### src/rtl/core_wb_pkg.sv
// Shared definitions for the core writeback stage: FSM state encoding and
// the source-select codes the arbiter hands to the writeback FSM.
package core_wb_pkg;

  localparam int REG_AW = 5;

  typedef enum logic [1:0] {
    IDLE  = 2'd0,
    ISSUE = 2'd1,
    HOLD  = 2'd2
  } wb_state_e;

  typedef enum logic [1:0] {
    SRC_NONE = 2'd0,
    SRC_LD   = 2'd1,
    SRC_EX   = 2'd2,
    SRC_IN   = 2'd3
  } wb_src_e;

endpackage

### src/rtl/core_wb_arb.sv
// Three-input fixed-priority grant (LD > EX > IN), active only while the
// writeback FSM offers an accept slot. Purely combinational.
module core_wb_arb
  import core_wb_pkg::*;
(
  input  logic    en,
  input  logic    ld_req,
  input  logic    ex_req,
  input  logic    in_req,
  output logic    ld_gnt,
  output logic    ex_gnt,
  output logic    in_gnt,
  output wb_src_e src
);

  always_comb begin
    // NOTE: every output gets a default before the if-chain, so no path leaves one unassigned and no latch is inferred.
    ld_gnt = 1'b0;
    ex_gnt = 1'b0;
    in_gnt = 1'b0;
    src    = SRC_NONE;
    if (en) begin
      if (ld_req) begin
        ld_gnt = 1'b1;
        src    = SRC_LD;
      end else if (ex_req) begin
        ex_gnt = 1'b1;
        src    = SRC_EX;
      end else if (in_req) begin
        in_gnt = 1'b1;
        src    = SRC_IN;
      end
    end
  end

endmodule

### src/rtl/core_wb.sv
// Writeback stage: accepts one result from LD/EX/IN every two cycles and
// drives the register-file write port with a one-cycle strobe plus one hold cycle.
module core_wb
  import core_wb_pkg::*;
#(
  parameter int XLEN = 32
) (
  input  logic              CLK,
  input  logic              RST_N,
  input  logic              EX_VALID,
  output logic              EX_READY,
  input  logic              EX_FP,
  input  logic [REG_AW-1:0] EX_RD,
  input  logic [XLEN-1:0]   EX_DATA,
  input  logic              LD_VALID,
  output logic              LD_READY,
  input  logic              LD_FP,
  input  logic [REG_AW-1:0] LD_RD,
  input  logic [XLEN-1:0]   LD_DATA,
  input  logic              IN_VALID,
  output logic              IN_READY,
  input  logic [REG_AW-1:0] IN_RD,
  input  logic [7:0]        IN_DATA,
  output logic              WE,
  output logic [REG_AW-1:0] WADDR,
  output logic [REG_AW-1:0] FWADDR,
  output logic [XLEN-1:0]   WDATA,
  output logic              INE,
  output logic [7:0]        INDATA
);

  wb_state_e state;
  wb_src_e   src;
  logic      accept_slot;

  // Reset gates the slot so READY stays low while RST_N is held.
  assign accept_slot = RST_N && (state != ISSUE);

  core_wb_arb u_arb (
    .en     (accept_slot),
    .ld_req (LD_VALID),
    .ex_req (EX_VALID),
    .in_req (IN_VALID),
    .ld_gnt (LD_READY),
    .ex_gnt (EX_READY),
    .in_gnt (IN_READY),
    .src    (src)
  );

  logic              sel_in;
  logic              sel_fp;
  logic [REG_AW-1:0] sel_rd;
  logic [XLEN-1:0]   sel_data;
  logic [7:0]        sel_byte;
  logic              rd_nz;

  always_comb begin
    sel_in   = 1'b0;
    sel_fp   = 1'b0;
    sel_rd   = '0;
    sel_data = '0;
    sel_byte = '0;
    unique case (src)
      SRC_LD: begin
        sel_fp   = LD_FP;
        sel_rd   = LD_RD;
        sel_data = LD_DATA;
      end
      SRC_EX: begin
        sel_fp   = EX_FP;
        sel_rd   = EX_RD;
        sel_data = EX_DATA;
      end
      SRC_IN: begin
        sel_in   = 1'b1;
        sel_rd   = IN_RD;
        sel_byte = IN_DATA;
      end
      default: ;
    endcase
  end

  // Destination 0 (integer x0 or float f0) is accepted but never written.
  assign rd_nz = |sel_rd;

  always_ff @(posedge CLK or negedge RST_N) begin
    // NOTE: sequential state uses non-blocking assignments; these are control/output flops (no storage array), so all take the async reset.
    if (!RST_N) begin
      state  <= IDLE;
      WE     <= 1'b0;
      INE    <= 1'b0;
      WADDR  <= '0;
      FWADDR <= '0;
      WDATA  <= '0;
      INDATA <= '0;
    end else begin
      unique case (state)
        ISSUE: begin
          state <= HOLD;
          WE    <= 1'b0;
          INE   <= 1'b0;
        end
        default: begin
          if (src != SRC_NONE) begin
            state  <= ISSUE;
            WE     <= !sel_in && rd_nz;
            INE    <= sel_in && rd_nz;
            WADDR  <= sel_fp ? '0 : sel_rd;
            FWADDR <= sel_fp ? sel_rd : '0;
            WDATA  <= sel_in ? '0 : sel_data;
            INDATA <= sel_in ? sel_byte : '0;
          end else begin
            state <= IDLE;
          end
        end
      endcase
    end
  end

endmodule

### config.mk
export PLATFORM = asap7
export DESIGN_NAME = core_wb
export DESIGN_NICKNAME = d
export VERILOG_FILES = /design/src/rtl/core_wb_pkg.sv /design/src/rtl/core_wb_arb.sv /design/src/rtl/core_wb.sv
export SDC_FILE = /design/constraint.sdc
export NUM_CORES = 1
export LEC_CHECK = 0
export BUFFER_PORTS_ARGS = -buffer_cell BUFx2_ASAP7_75t_R
export CAP_MARGIN = 15
export CORE_MARGIN = 2.5
export CORE_UTILIZATION = 45
export CORNER = WC
export CTS_BUF_LIST = BUFx8_ASAP7_75t_R
export CTS_CLUSTER_SIZE = 12
export DETAILED_ROUTE_END_ITERATION = 10
export PLACE_DENSITY = 0.81
export SYNTH_ARGS = -nofsm -noshare
export SYNTH_HDL_FRONTEND = slang
export SYNTH_SLANG_ARGS = --single-unit
export TNS_END_PERCENT = 1
### constraint.sdc
# times in ps, capacitances in fF
create_clock -name CLK -period 728 [get_ports CLK]
set_input_delay 72.8 -clock CLK [delete_from_list [all_inputs] [get_ports CLK]]
set_output_delay 72.8 -clock CLK [all_outputs]
set_load 5 [all_outputs]
# Yosys cells after proc, flatten, opt, wreduce, memory -nomap -nowiden
# Index checks and enable logic that the tools add are counted.
[word_totals]
latchBits = 0
memories = 0
ram_bits = 0
word_cells = 49
regBits = 54
input_bits = 94
output_inout_bits = 55
rom_bits = 0
[classes]
n_reduce_logical = 8
mux = 28
bitwise = 1
multipliers = 0
order_cmp = 0
eq_ne = 5
shift = 0
div_mod_pow = 0
add_sub_neg = 0
[op_table]
columns = ["operator", "n"]
rows = [
  ["$pmux W32 S2", 1],
  ["$mux W32", 1],
  ["$mux W8", 2],
  ["$mux W1", 15],
  ["$pmux W5 S3", 1],
  ["$mux W2", 5],
  ["$mux W5", 2],
  ["$reduce_or A5 Y1", 1],
  ["$eq A2 B1 Y1 const B", 2],
  ["$eq A2 B2 Y1 const B", 2],
  ["$reduce_bool A2 Y1", 2],
  ["$logic_and A1 B1 Y1", 3],
  ["$ne A2 B1 Y1 const B", 1],
  ["$pmux W1 S2", 1],
  ["$reduce_and A2 Y1", 1],
  ["$logic_not A1 Y1", 1],
  ["$not A1 Y1", 1],
]

# Logic depth before layout (Yosys ltp)
# Gate-level depths: netlist of run 1.
[depth]
depth_word = 10
depth_mapped = 6
mapped_depth_nobuf = 5

# By module
# From an unflattened synthesis of run 1, not the netlist that was laid out.
[unflattened]
hier_cells = 260
hier_area_um2 = 39.585
[by_module_without_submodules]
columns = ["module", "instances", "cells_each", "seq_area_each_um2", "area_each_um2"]
rows = [
  ["core_wb", 1, 251, 20.470, 38.754],
  ["core_wb_arb", 1, 9, 0.000, 0.831],
]

# Worst setup path before layout of run 1
# Ideal clock, no wire load.
[synth_timing]
path_kind = "register to register"
from = "register state[1]"
to = "register INE"
arrival_time_ps = 320.9
path_buffers = 1
path_stages_with_launch = 6
setup_slack_ps = 372.5
synth_period_minus_slack_ps = 355.5
path_cell_list = "DFFASRHQNx1 > INVx2 > OA21x2 > AND3x1 > BUFx3 > AO211x2"
[synth_between]
elab_chain_len = 9
[synth_rtl]
columns = ["item", "line_no", "text"]
rows = [
  ["start, declared", "core_wb.sv:32", "wb_state_e state;"],
  ["start signal, assigned", "core_wb.sv:89", "state <= IDLE;"],
  ["start signal, assigned", "core_wb.sv:99", "state <= HOLD;"],
  ["start signal, assigned", "core_wb.sv:105", "state <= ISSUE;"],
  ["$ne A2 B1 Y1", "core_wb.sv:37", "assign accept_slot = RST_N && (state != ISSUE);"],
  ["$logic_and A1 B1 Y1", "core_wb.sv:37", ""],
  ["$mux W2", "core_wb_arb.sv:22", "if (en) begin"],
  ["$eq A2 B2 Y1 / $eq A2 B1 Y1 (equally long branches)", "core_wb.sv:63", "unique case (src)"],
  ["$pmux W5 S3", "core_wb.sv:63", ""],
  ["$reduce_or A5 Y1", "core_wb.sv:84", "assign rd_nz = |sel_rd;"],
  ["$logic_and A1 B1 Y1", "core_wb.sv:107", "INE <= sel_in && rd_nz;"],
  ["$mux W1", "core_wb.sv:104", "if (src != SRC_NONE) begin"],
  ["$mux W1", "core_wb.sv:97", "unique case (state)"],
  ["end signal, assigned", "core_wb.sv:107", ""],
  ["end, declared", "core_wb.sv:28", "output logic INE,"],
]
# Several ways; a longest one is shown, not always the timed one. The select of a mux whose other input is x is not followed.
# A chain may end at the register's enable or synchronous reset.

# Worst setup path after layout of run 1
[layout_timing]
from = "register state[1]"
to = "output IN_READY"
[layout_between]
elab_chain_len = 3
[layout_rtl]
columns = ["item", "line_no", "text"]
rows = [
  ["$ne A2 B1 Y1", "core_wb.sv:37", ""],
  ["$logic_and A1 B1 Y1", "core_wb.sv:37", ""],
  ["$mux W1", "core_wb_arb.sv:22", ""],
  ["end, declared", "core_wb.sv:21", "output logic IN_READY,"],
]
# Every way passes these cells.

==> results of run 1 <==
state kept, by name, summed over array words and instances (netlist names):
name	cells
INDATA	8
state	2
WADDR	5
WE	1
FWADDR	5
INE	1
WDATA	32
routing by layer:
| layer | GRT usage (%) | routed length [µm] |
|---|---|---|
| M2 | 12.9 | 380 |
| M3 | 11.9 | 470 |
| M4 | 5.67 | 219 |
| M5 | 3.14 | 101 |
| M6 | 0 | 0 |
| M7 | 0 | 0 |
worst paths after layout:
path	start	depth (start not counted)	slack [ps]	to
worst max-delay path	state[1]	4	168	IN_READY
worst min-delay path	RST_N	1	13	WDATA[3]
worst max register to register	state[1]	5	269	INE
worst min register to register	INDATA[0]	2	101	INDATA[0]
max in group asynchronous	RST_N	2	544	WDATA[7]
min in group CLK	LD_DATA[23]	2	31	WDATA[23]
cells in the mapped netlist, drive strengths merged:
master | instances | area share, %
AND2 | 5 | 1.3
AND3 | 3 | 0.69
AO21 | 32 | 7.3
AO211 | 1 | 0.61
AO22 | 22 | 7.9
AO221 | 1 | 0.42
AO32 | 33 | 10
AOI21 | 1 | 0.30
AOI22 | 1 | 0.38
BUF | 18 | 4.8
DFFASRHQN | 54 | 54
INV | 58 | 6.7
NAND2 | 8 | 1.8
NOR2 | 1 | 0.23
OA21 | 5 | 1.3
OA211 | 2 | 0.61
OAI21 | 4 | 1.2
OR2 | 1 | 0.23
OR3 | 1 | 0.23
OR4 | 1 | 0.27
TIEHI | 1 | 0.11
cell families (layout without fill, tap and decap cells):
logic type / Yosys count / after routing / share of synthesized area (%)
compound gates: 102 / 102 / 30.2
buf+inv: 76 / 214 / 11.4
flops: 54 / 54 / 53.5
simple gates: 20 / 20 / 4.76
other cells: 1 / 54 / 0.114
through the flow:
stage / cell area (µm²) / total power, mW
4_1_cts: 52.6 / 0.183
3_5_place_dp: 51.6 / 0.144
6_report: 52.6 / 0.182
5_1_grt: 52.6 / 0.189
3_3_place_gp: 51.6 / 0.143
2_1_floorplan: 40.6 / 0.121
layout make-up:
cell class              instances  area, µm²
tie cells                      54       2.36
clock buffers                   5      0.875
repair buffers                149       10.9
inverters                      58       2.55
fillers                       441       29.2
multi-input cells             122       13.4
flip-flops and latches         54       20.5
clock inverters                 2      0.131
well taps                      66       1.92
power breakdown:
group | switching (mW) | internal [mW]
clock network | 0.0208 | 0.0191
registers | 0.00337 | 0.0659
logic | 0.0435 | 0.0289
==> flow_metrics.env, run 1 <==
export IMPL_finalCritPeriodShare_pct=76.9
export IMPL_port_buffers=148
export IMPL_clock_latency_ps=70
export IMPL_row_count=33
export IMPL_worstSetupPathType="reg -> out"
export IMPL_clkSlewWorstSetupHoldPaths_ps=29
export IMPL_crit_chain="INVx2 > OA21x2 > AND3x1 > BUFx2"
export IMPL_final_cell_mix="148 x BUFx2, 58 x INVx1, 54 x DFFASRHQNx1, 54 x TIEHIx1, 33 x AO32x1"
export IMPL_numClockSinks=54
export IMPL_max_freq_ghz=1.79
export IMPL_synth_distinct_cells=27
export IMPL_grt_pass1_vias=3036
export IMPL_grt_use_total_pct=6.76
export IMPL_rsz0062_at_grt="no"
export IMPL_hpwl_um=973
export IMPL_cpPeakStageDelay_ps=115
export IMPL_dieHeight_um=14.2
export IMPL_place_congestion=0.540
export IMPL_leakagePower_nw=477
export IMPL_ys_seq_area_share_pct=53.5
export IMPL_syn2layout_area_growth_pct=37.4
export IMPL_cp_slowest_cell="AND3x1"
export IMPL_numCtsBuffers=5
export IMPL_worst_setup_path_end_kind="output port"
export IMPL_hp_class="in -> async"
export IMPL_antenna_cells=0
export IMPL_cp_max_fo=36
export IMPL_finalSetupViolCount=0
export IMPL_synth_area_um2=38.3
export IMPL_critical_path_top_delay_family="simple AND/OR/NAND/NOR gates"
export IMPL_vias_per_cell=6.33
export IMPL_dp_cells=503
export IMPL_status="finished clean"
export IMPL_worst_setup_path_start_kind="flip-flop"
export IMPL_synth_avg_cell_area_um2=0.151
export IMPL_tns_ps=0
export IMPL_die_x_um=14.2
export IMPL_fin_cells=510
export IMPL_cts_root_buf="BUFx8"
export IMPL_initial_core_util_pct=46.8
export IMPL_grt_pass1_wl_um=1710
export IMPL_worst_clock_skew_ps=4.39
export IMPL_fin_crit_ps=560
export IMPL_relSlewSlack_pct=25.8
export IMPL_netlist_instances=253
export IMPL_required_ps=655
export IMPL_dr_pass1_iters=4
export IMPL_grt_start_max_net_pins=53
export IMPL_p_per_area_mw_per_mm2=3460
export IMPL_worstMarginPinSlew_ps=238
export IMPL_cp_data_arrival_time_ps=487
export IMPL_fin_ws_ps=168
export IMPL_wl_per_cell_um=2.30
export IMPL_tritoncts="built"
export IMPL_num_vias=3230
export IMPL_synth_seq_cells=54
export IMPL_ant_nets=0
export IMPL_finalMaxSlewViolations=0
export IMPL_htreeDepth=2
export IMPL_post_cts_repair_setup_buffers=0
export IMPL_grt_ovfl_total=0
export IMPL_drt_total_wl_um=1170
export IMPL_dieArea_um2=202
export IMPL_drc=0
export IMPL_layout_commonest_cell="BUFx2"
export IMPL_fin_util_pct=64.3
export IMPL_worst_path_buf_inv=2
export IMPL_cts_buffer_depth=2
export IMPL_io_pins=149
export IMPL_ctsHoldBuffers=0
export IMPL_holdWs_ps=12.6
export IMPL_dp_slack_ps=200
export IMPL_yosysWarnings=1
export IMPL_hold_violations=0
export IMPL_drive_above_1_share_pct=40.8
export IMPL_drt_iter0_drc=83
export IMPL_vdd_drop_max_v=0.00105
export IMPL_coreArea_um2=81.8
export IMPL_cts_repair_resized=0
export IMPL_final_nets=538
export IMPL_max_cap_viol_count=0
(Power assumes the default switching activity.)
==> inputs of run 2 (changes only) <==
- CORE_UTILIZATION: 45 -> 44
- PLACE_DENSITY: 0.81 -> 0.83
- clock period: 728 -> 450 ps (I/O delays scaled with it)
==> flow_metrics.env, run 2 (synthesis results as in run 1) <==
export IMPL_total_power_uw=297
export IMPL_cts_buffer_depth=2
export IMPL_wl_per_cell_um=2.30
export IMPL_num_vias=3254
export IMPL_r2r_slack_ps=57
export IMPL_ff2ff_path_depth=4
export IMPL_post_cts_repair_setup_buffers=0
export IMPL_grt_start_max_net_pins=49
export IMPL_cp_slowest_cell="DFFASRHQNx1"
export IMPL_row_count=33
export IMPL_dp_cells=508
export IMPL_worst_clock_skew_ps=3.47
export IMPL_dieHeight_um=14.3
export IMPL_hpwl_um=983
export IMPL_routed_wl_m3_um=452
export IMPL_tritoncts="built"
export IMPL_dieArea_um2=205
export IMPL_antenna_cells=0
export IMPL_tns_ps=0
export IMPL_leakagePower_nw=490
export IMPL_cp_data_arrival_time_ps=384
export IMPL_io_pins=149
export IMPL_finalSetupViolCount=0
export IMPL_fin_cells=517
export IMPL_status="finished clean"
export IMPL_vias_per_cell=6.29
export IMPL_initial_core_util_pct=46.5
export IMPL_drc=0
export IMPL_drive_above_1_share_pct=42.1
export IMPL_r2r_start="state[1]"
export IMPL_numClockSinks=54
export IMPL_worstMarginPinSlew_ps=145
export IMPL_grt_use_total_pct=6.79
export IMPL_vdd_drop_max_v=0.00193
export IMPL_wl_m4_um=235
export IMPL_drt_total_wl_um=1190
export IMPL_drt_iter0_drc=124
export IMPL_p_per_area_mw_per_mm2=5580
export IMPL_dr_pass1_iters=4
export IMPL_cts_root_buf="BUFx8"
export IMPL_required_ps=405
export IMPL_largest_reg_flops=32
export IMPL_drt_m2_wl_um=376
export IMPL_max_freq_ghz=2.33
export IMPL_final_cell_mix="151 x BUFx2, 57 x INVx1, 54 x DFFASRHQNx1, 54 x TIEHIx1, 33 x AO32x1"
export IMPL_finalMaxSlewViolations=0
export IMPL_hold_violations=0
export IMPL_grt_pass1_vias=3108
export IMPL_worst_setup_path_start_kind="flip-flop"
export IMPL_coreArea_um2=82.3
export IMPL_worst_setup_path_end_kind="output port"
export IMPL_rsz0062_at_grt="no"
export IMPL_reg_top3="WDATA: 32 flops, INDATA: 8 flops"
export IMPL_setup_worst_path_start="state[1]"
export IMPL_placed_cell_area_um2=52.0
export IMPL_grt_ovfl_total=0
export IMPL_max_cap_viol_count=0
export IMPL_ant_nets=0
export IMPL_finalCritPeriodShare_pct=95.4
export IMPL_layout_commonest_cell="BUFx2"
export IMPL_port_buffers=148
export IMPL_hp_class="in -> reg"
export IMPL_clkSlewWorstSetupHoldPaths_ps=28
export IMPL_clock_latency_ps=69
export IMPL_relSlewSlack_pct=54.6
export IMPL_numCtsBuffers=5
export IMPL_syn2layout_area_growth_pct=39.2
export IMPL_final_nets=545
export IMPL_cp_max_fo=35
export IMPL_crit_chain="INVx2 > OA21x2 > BUFx5 > AND2x2 > BUFx2"
export IMPL_largest_register="WDATA"
export IMPL_htreeDepth=2
export IMPL_grt_pass1_wl_um=1760
export IMPL_finalInstanceArea_um2=53.2
export IMPL_cpPeakStageDelay_ps=105
export IMPL_die_x_um=14.3
export IMPL_fin_crit_ps=429
export IMPL_worstSetupPathType="reg -> out"
export IMPL_reg2reg_to="WDATA[12]"
export IMPL_crit_path_end="EX_READY"
export IMPL_place_congestion=0.529
-- run 2: changes by cell type in the layout (fill, tap and decap cells not counted) --
cell    change
BUFx2       +3
BUFx3       +2
BUFx5       +2
AND3x1      -1
AND3x2      +1
INVx1       -1
INVx4       +1
-- run 2: worst max-delay path: cells and delay by family (launching register included) --
| kind | cells | cell delay, ps |
|---|---|---|
| buffers and inverters | 3 | 126 |
| DFF | 1 | 105 |
| and+or+nand+nor | 1 | 44 |
| AOI/OAI and AO/OA | 1 | 38 |
-- run 2: final cells by class --
type | instances | area (µm²)
Multi-Input combinational cell | 122 | 13.4
Clock buffer | 5 | 0.875
Tap cell | 66 | 1.92
Clock inverter | 2 | 0.175
Fill cell | 444 | 29.0
Sequential cell | 54 | 20.5
Timing Repair Buffer | 156 | 11.5
Inverter | 58 | 2.55
Tie cell | 54 | 2.36
-- run 2: worst min-delay path by stage --
stage                           start   endpoint  slack [ps]  cells past startpoint
after global placement          RST_N   WADDR[2]          45                      1
after CTS                  LD_DATA[2]   WDATA[2]           2                      2
after floorplan                 RST_N  FWADDR[0]          17                      0
after global routing      LD_DATA[18]  WDATA[18]         0.2                      2
after detailed placement        RST_N   WADDR[2]          45                      1
final                      LD_DATA[2]   WDATA[2]           3                      2
-- run 2: stage by stage --
step                      setup slack (ps)  hold WS, ps  utilization (%)
after floorplan                       94.5         16.8                -
final                                 20.8         2.56             64.7
after global routing                  3.55        0.243             64.7
after detailed placement              61.5         45.4             63.2
after CTS                             4.02         2.20             64.7
after global placement                69.0         44.9             63.2
-- run 2: repair_timing --
action                     in CTS  in global routing
hold endpoints to repair        6                  0
hold buffers                    2                  0
cloned                          0                  0
resized for setup               1                  3
setup endpoints to repair       1                  1
-- run 2: power breakdown --
| part | internal, mW | leakage [nW] | switching [mW] |
|---|---|---|---|
| Clock | 0.0315 | 19.3 | 0.0347 |
| Sequential | 0.107 | 117 | 0.00536 |
| Combinational | 0.0478 | 353 | 0.0704 |
| Total | 0.186 | 490 | 0.110 |
-- run 2: metal layers --
| layer | track usage, % | part of all wire [%] |
|---|---|---|
| M3 | 10.8 | 38 |
| M4 | 5.99 | 20 |
| M2 | 13.0 | 32 |
| M5 | 4.36 | 10 |
| M7 | 0 | 0 |
| M6 | 0 | 0.25 |
==> inputs of run 3 (changes only) <==
- ABC_AREA: not set -> 1
- PLACE_DENSITY: 0.83 -> 0.82
==> flow_metrics.env, run 3 <==
export IMPL_cpPeakStageDelay_ps=93
export IMPL_fin_crit_ps=431
export IMPL_drive_above_1_share_pct=38.6
export IMPL_hold_violations=0
export IMPL_worst_setup_path_end_kind="flip-flop"
export IMPL_wl_per_cell_um=2.15
export IMPL_fillers=472
export IMPL_relSlewSlack_pct=25.4
export IMPL_grt_pass1_wl_um=1710
export IMPL_synth_main_ff_cell="DFFASRHQNx1"
export IMPL_io_pins=149
export IMPL_syn2layout_area_growth_pct=40.8
export IMPL_place_congestion=0.532
export IMPL_clkSlewWorstSetupHoldPaths_ps=27
export IMPL_initial_core_util_pct=45.4
export IMPL_synth_seq_cells=54
export IMPL_total_power_uw=301
export IMPL_status="finished clean"
export IMPL_finalInstanceArea_um2=54.9
export IMPL_worst_clock_skew_ps=3.64
export IMPL_synth_area_leader_cell="DFFASRHQNx1"
export IMPL_antenna_cells=0
export IMPL_finalMaxSlewViolations=0
export IMPL_synth_top_cells_by_area="DFFASRHQNx1 53%, AO22x1 14%, AO21x1 7.2%, INVx1 7.0%, NOR3x1 4.9%"
export IMPL_max_cap_viol_count=0
export IMPL_htreeDepth=2
export IMPL_tritoncts="built"
export IMPL_ctsHoldBuffers=0
export IMPL_netlist_instances=255
export IMPL_ant_nets=0
export IMPL_drt_iter0_drc=78
export IMPL_grt_start_max_net_pins=55
export IMPL_num_vias=3177
export IMPL_grt_pass1_vias=3096
export IMPL_required_ps=486
export IMPL_finalSetupViolCount=0
export IMPL_hp_class="in -> reg"
export IMPL_worst_setup_path_start_kind="flip-flop"
export IMPL_drt_total_wl_um=1130
export IMPL_routed_wl_m3_um=472
export IMPL_r2r_slack_ps=19
export IMPL_leakagePower_nw=502
export IMPL_largest_reg_flops=32
export IMPL_reg_top3="WDATA: 32 flops, INDATA: 8 flops"
export IMPL_grt_ovfl_total=0
export IMPL_yosysMostFrequentCell="INVx1"
export IMPL_final_cell_mix="151 x BUFx2, 63 x INVx1, 54 x DFFASRHQNx1, 54 x TIEHIx1, 41 x AO22x1"
export IMPL_cts_buffer_depth=2
export IMPL_synth_distinct_cells=21
export IMPL_tns_ps=0
export IMPL_final_nets=552
export IMPL_clock_latency_ps=69
export IMPL_numCtsBuffers=5
export IMPL_worstSetupPathType="reg -> reg"
export IMPL_cp_slowest_cell="DFFASRHQNx1"
export IMPL_worstMarginPinSlew_ps=239
export IMPL_rsz0062_at_grt="no"
export IMPL_numClockSinks=54
export IMPL_port_buffers=148
export IMPL_die_x_um=14.4
export IMPL_coreArea_um2=85.8
export IMPL_p_per_area_mw_per_mm2=5490
export IMPL_top_layer_used="M5"
export IMPL_reg2reg_to="FWADDR[4]"
export IMPL_drc=0
export IMPL_synth_avg_cell_area_um2=0.153
export IMPL_ys_seq_area_share_pct=52.5
export IMPL_worstHoldPathCells=2
export IMPL_drt_m2_wl_um=364
export IMPL_ff2ff_path_depth=7
export IMPL_cp_max_fo=17
export IMPL_finalCritPeriodShare_pct=95.9
export IMPL_row_count=34
export IMPL_synth_area_um2=39.0
export IMPL_vdd_drop_max_v=0.00188
export IMPL_vias_per_cell=6.03
export IMPL_min_from="IN_DATA[0]"
export IMPL_yosysWarnings=1
export IMPL_dr_pass1_iters=4
export IMPL_wl_m4_um=203
export IMPL_async_reset_ff_share_pct=100
export IMPL_r2r_start="state[1]"
export IMPL_cts_root_buf="BUFx8"
export IMPL_dieHeight_um=14.4
export IMPL_max_freq_ghz=2.32
export IMPL_dieArea_um2=208
export IMPL_cp_data_arrival_time_ps=468
export IMPL_crit_chain="INVx2 > OAI21x1 > BUFx2 > NOR2x2 > AO22x1 > INVx3 > OAI22x1"
export IMPL_layout_commonest_cell="BUFx2"
export IMPL_largest_register="WDATA"
export IMPL_placed_cell_area_um2=53.6
export IMPL_yosys_area_top_type_share_pct=52.5
export IMPL_hpwl_um=964
export IMPL_min_to="INDATA[0]"
export IMPL_grt_use_total_pct=6.42
export IMPL_synthTopCellsByCount="62 x INVx1, 54 x DFFASRHQNx1, 41 x AO22x1"
==> run 3: changes by cell type after synthesis, moves of 3 or more <==
cell,previous run,this run
OAI22x1,0,10
BUFx6f,6,2
NOR3x1,0,12
INVx1,57,62
OA21x2,5,0
AO22x2,10,0
AO32x1,33,0
AND3x1,3,0
AND2x2,4,0
NAND2x2,0,4
AO22x1,12,41
==> run 3: worst max-delay path: cells and delay by family (launching register included) <==
family,cells,cell delay [ps]
buffers and inverters,3,108
AO/OA/AOI/OAI,3,143
flip-flops,1,93
AND/OR/NAND/NOR,1,50
==> run 3: logic make-up after synthesis <==
| group | share of synthesized area [%] |
|---|---|
| AO/OA/AOI/OAI | 25.9 |
| buffers and inverters | 10.7 |
| flip-flops | 52.5 |
| other | 0.112 |
| AND/OR/NAND/NOR | 10.8 |
==> run 3: what timing repair did <==
item,in CTS,in global routing
setup buffers,1,0
resized for setup,0,3
pin swaps,1,0
cloned,0,0
setup endpoints to repair,1,2
==> run 3: final cells by class <==
class,instances,area [µm²],share of cell area [%]
Clock inverter,2,0.102,0.186
Tie cell,54,2.36,4.30
Sequential cell,54,20.5,37.3
Inverter,66,2.96,5.39
Tap cell,68,1.98,3.61
Timing Repair Buffer,157,11.6,21.2
Multi-Input combinational cell,120,14.3,26.1
Clock buffer,6,1.05,1.91
==> run 3: worst max path at each step <==
stage                     startpoint         to
after floorplan             state[1]        INE
after detailed placement    state[0]  INDATA[2]
final                       state[1]  FWADDR[4]
after CTS                   state[1]   IN_READY
after global routing        state[1]  FWADDR[3]
after global placement      state[0]  INDATA[6]
==> run 3: metrics by stage <==
step	setup WS [ps]	cells	hold WS, ps	util [%]
final	18.5	527	5.08	64.0
after global routing	1.76	527	3.44	64.0
after CTS	1.54	527	4.51	63.9
after detailed placement	26.5	518	82.9	62.5
after global placement	38.0	518	82.5	62.5
after floorplan	69.8	308	16.8	-
==> run 3: where the power goes <==
part | switching, mW | leakage, nW | internal, mW
clock network | 0.0334 | 20.9 | 0.0363
logic | 0.0721 | 362 | 0.0429
registers | 0.00690 | 119 | 0.109
total | 0.112 | 502 | 0.188
==> run 3: metal layers <==
| layer | global-route usage [%] | vias to the layer above |
|---|---|---|
| M5 | 2.79 | 0 |
| M6 | 0 | 0 |
| M4 | 5.69 | 80 |
| M3 | 11.4 | 256 |
| M2 | 12.0 | 1651 |
| M7 | 0 | - |
| M1 | - | 1190 |
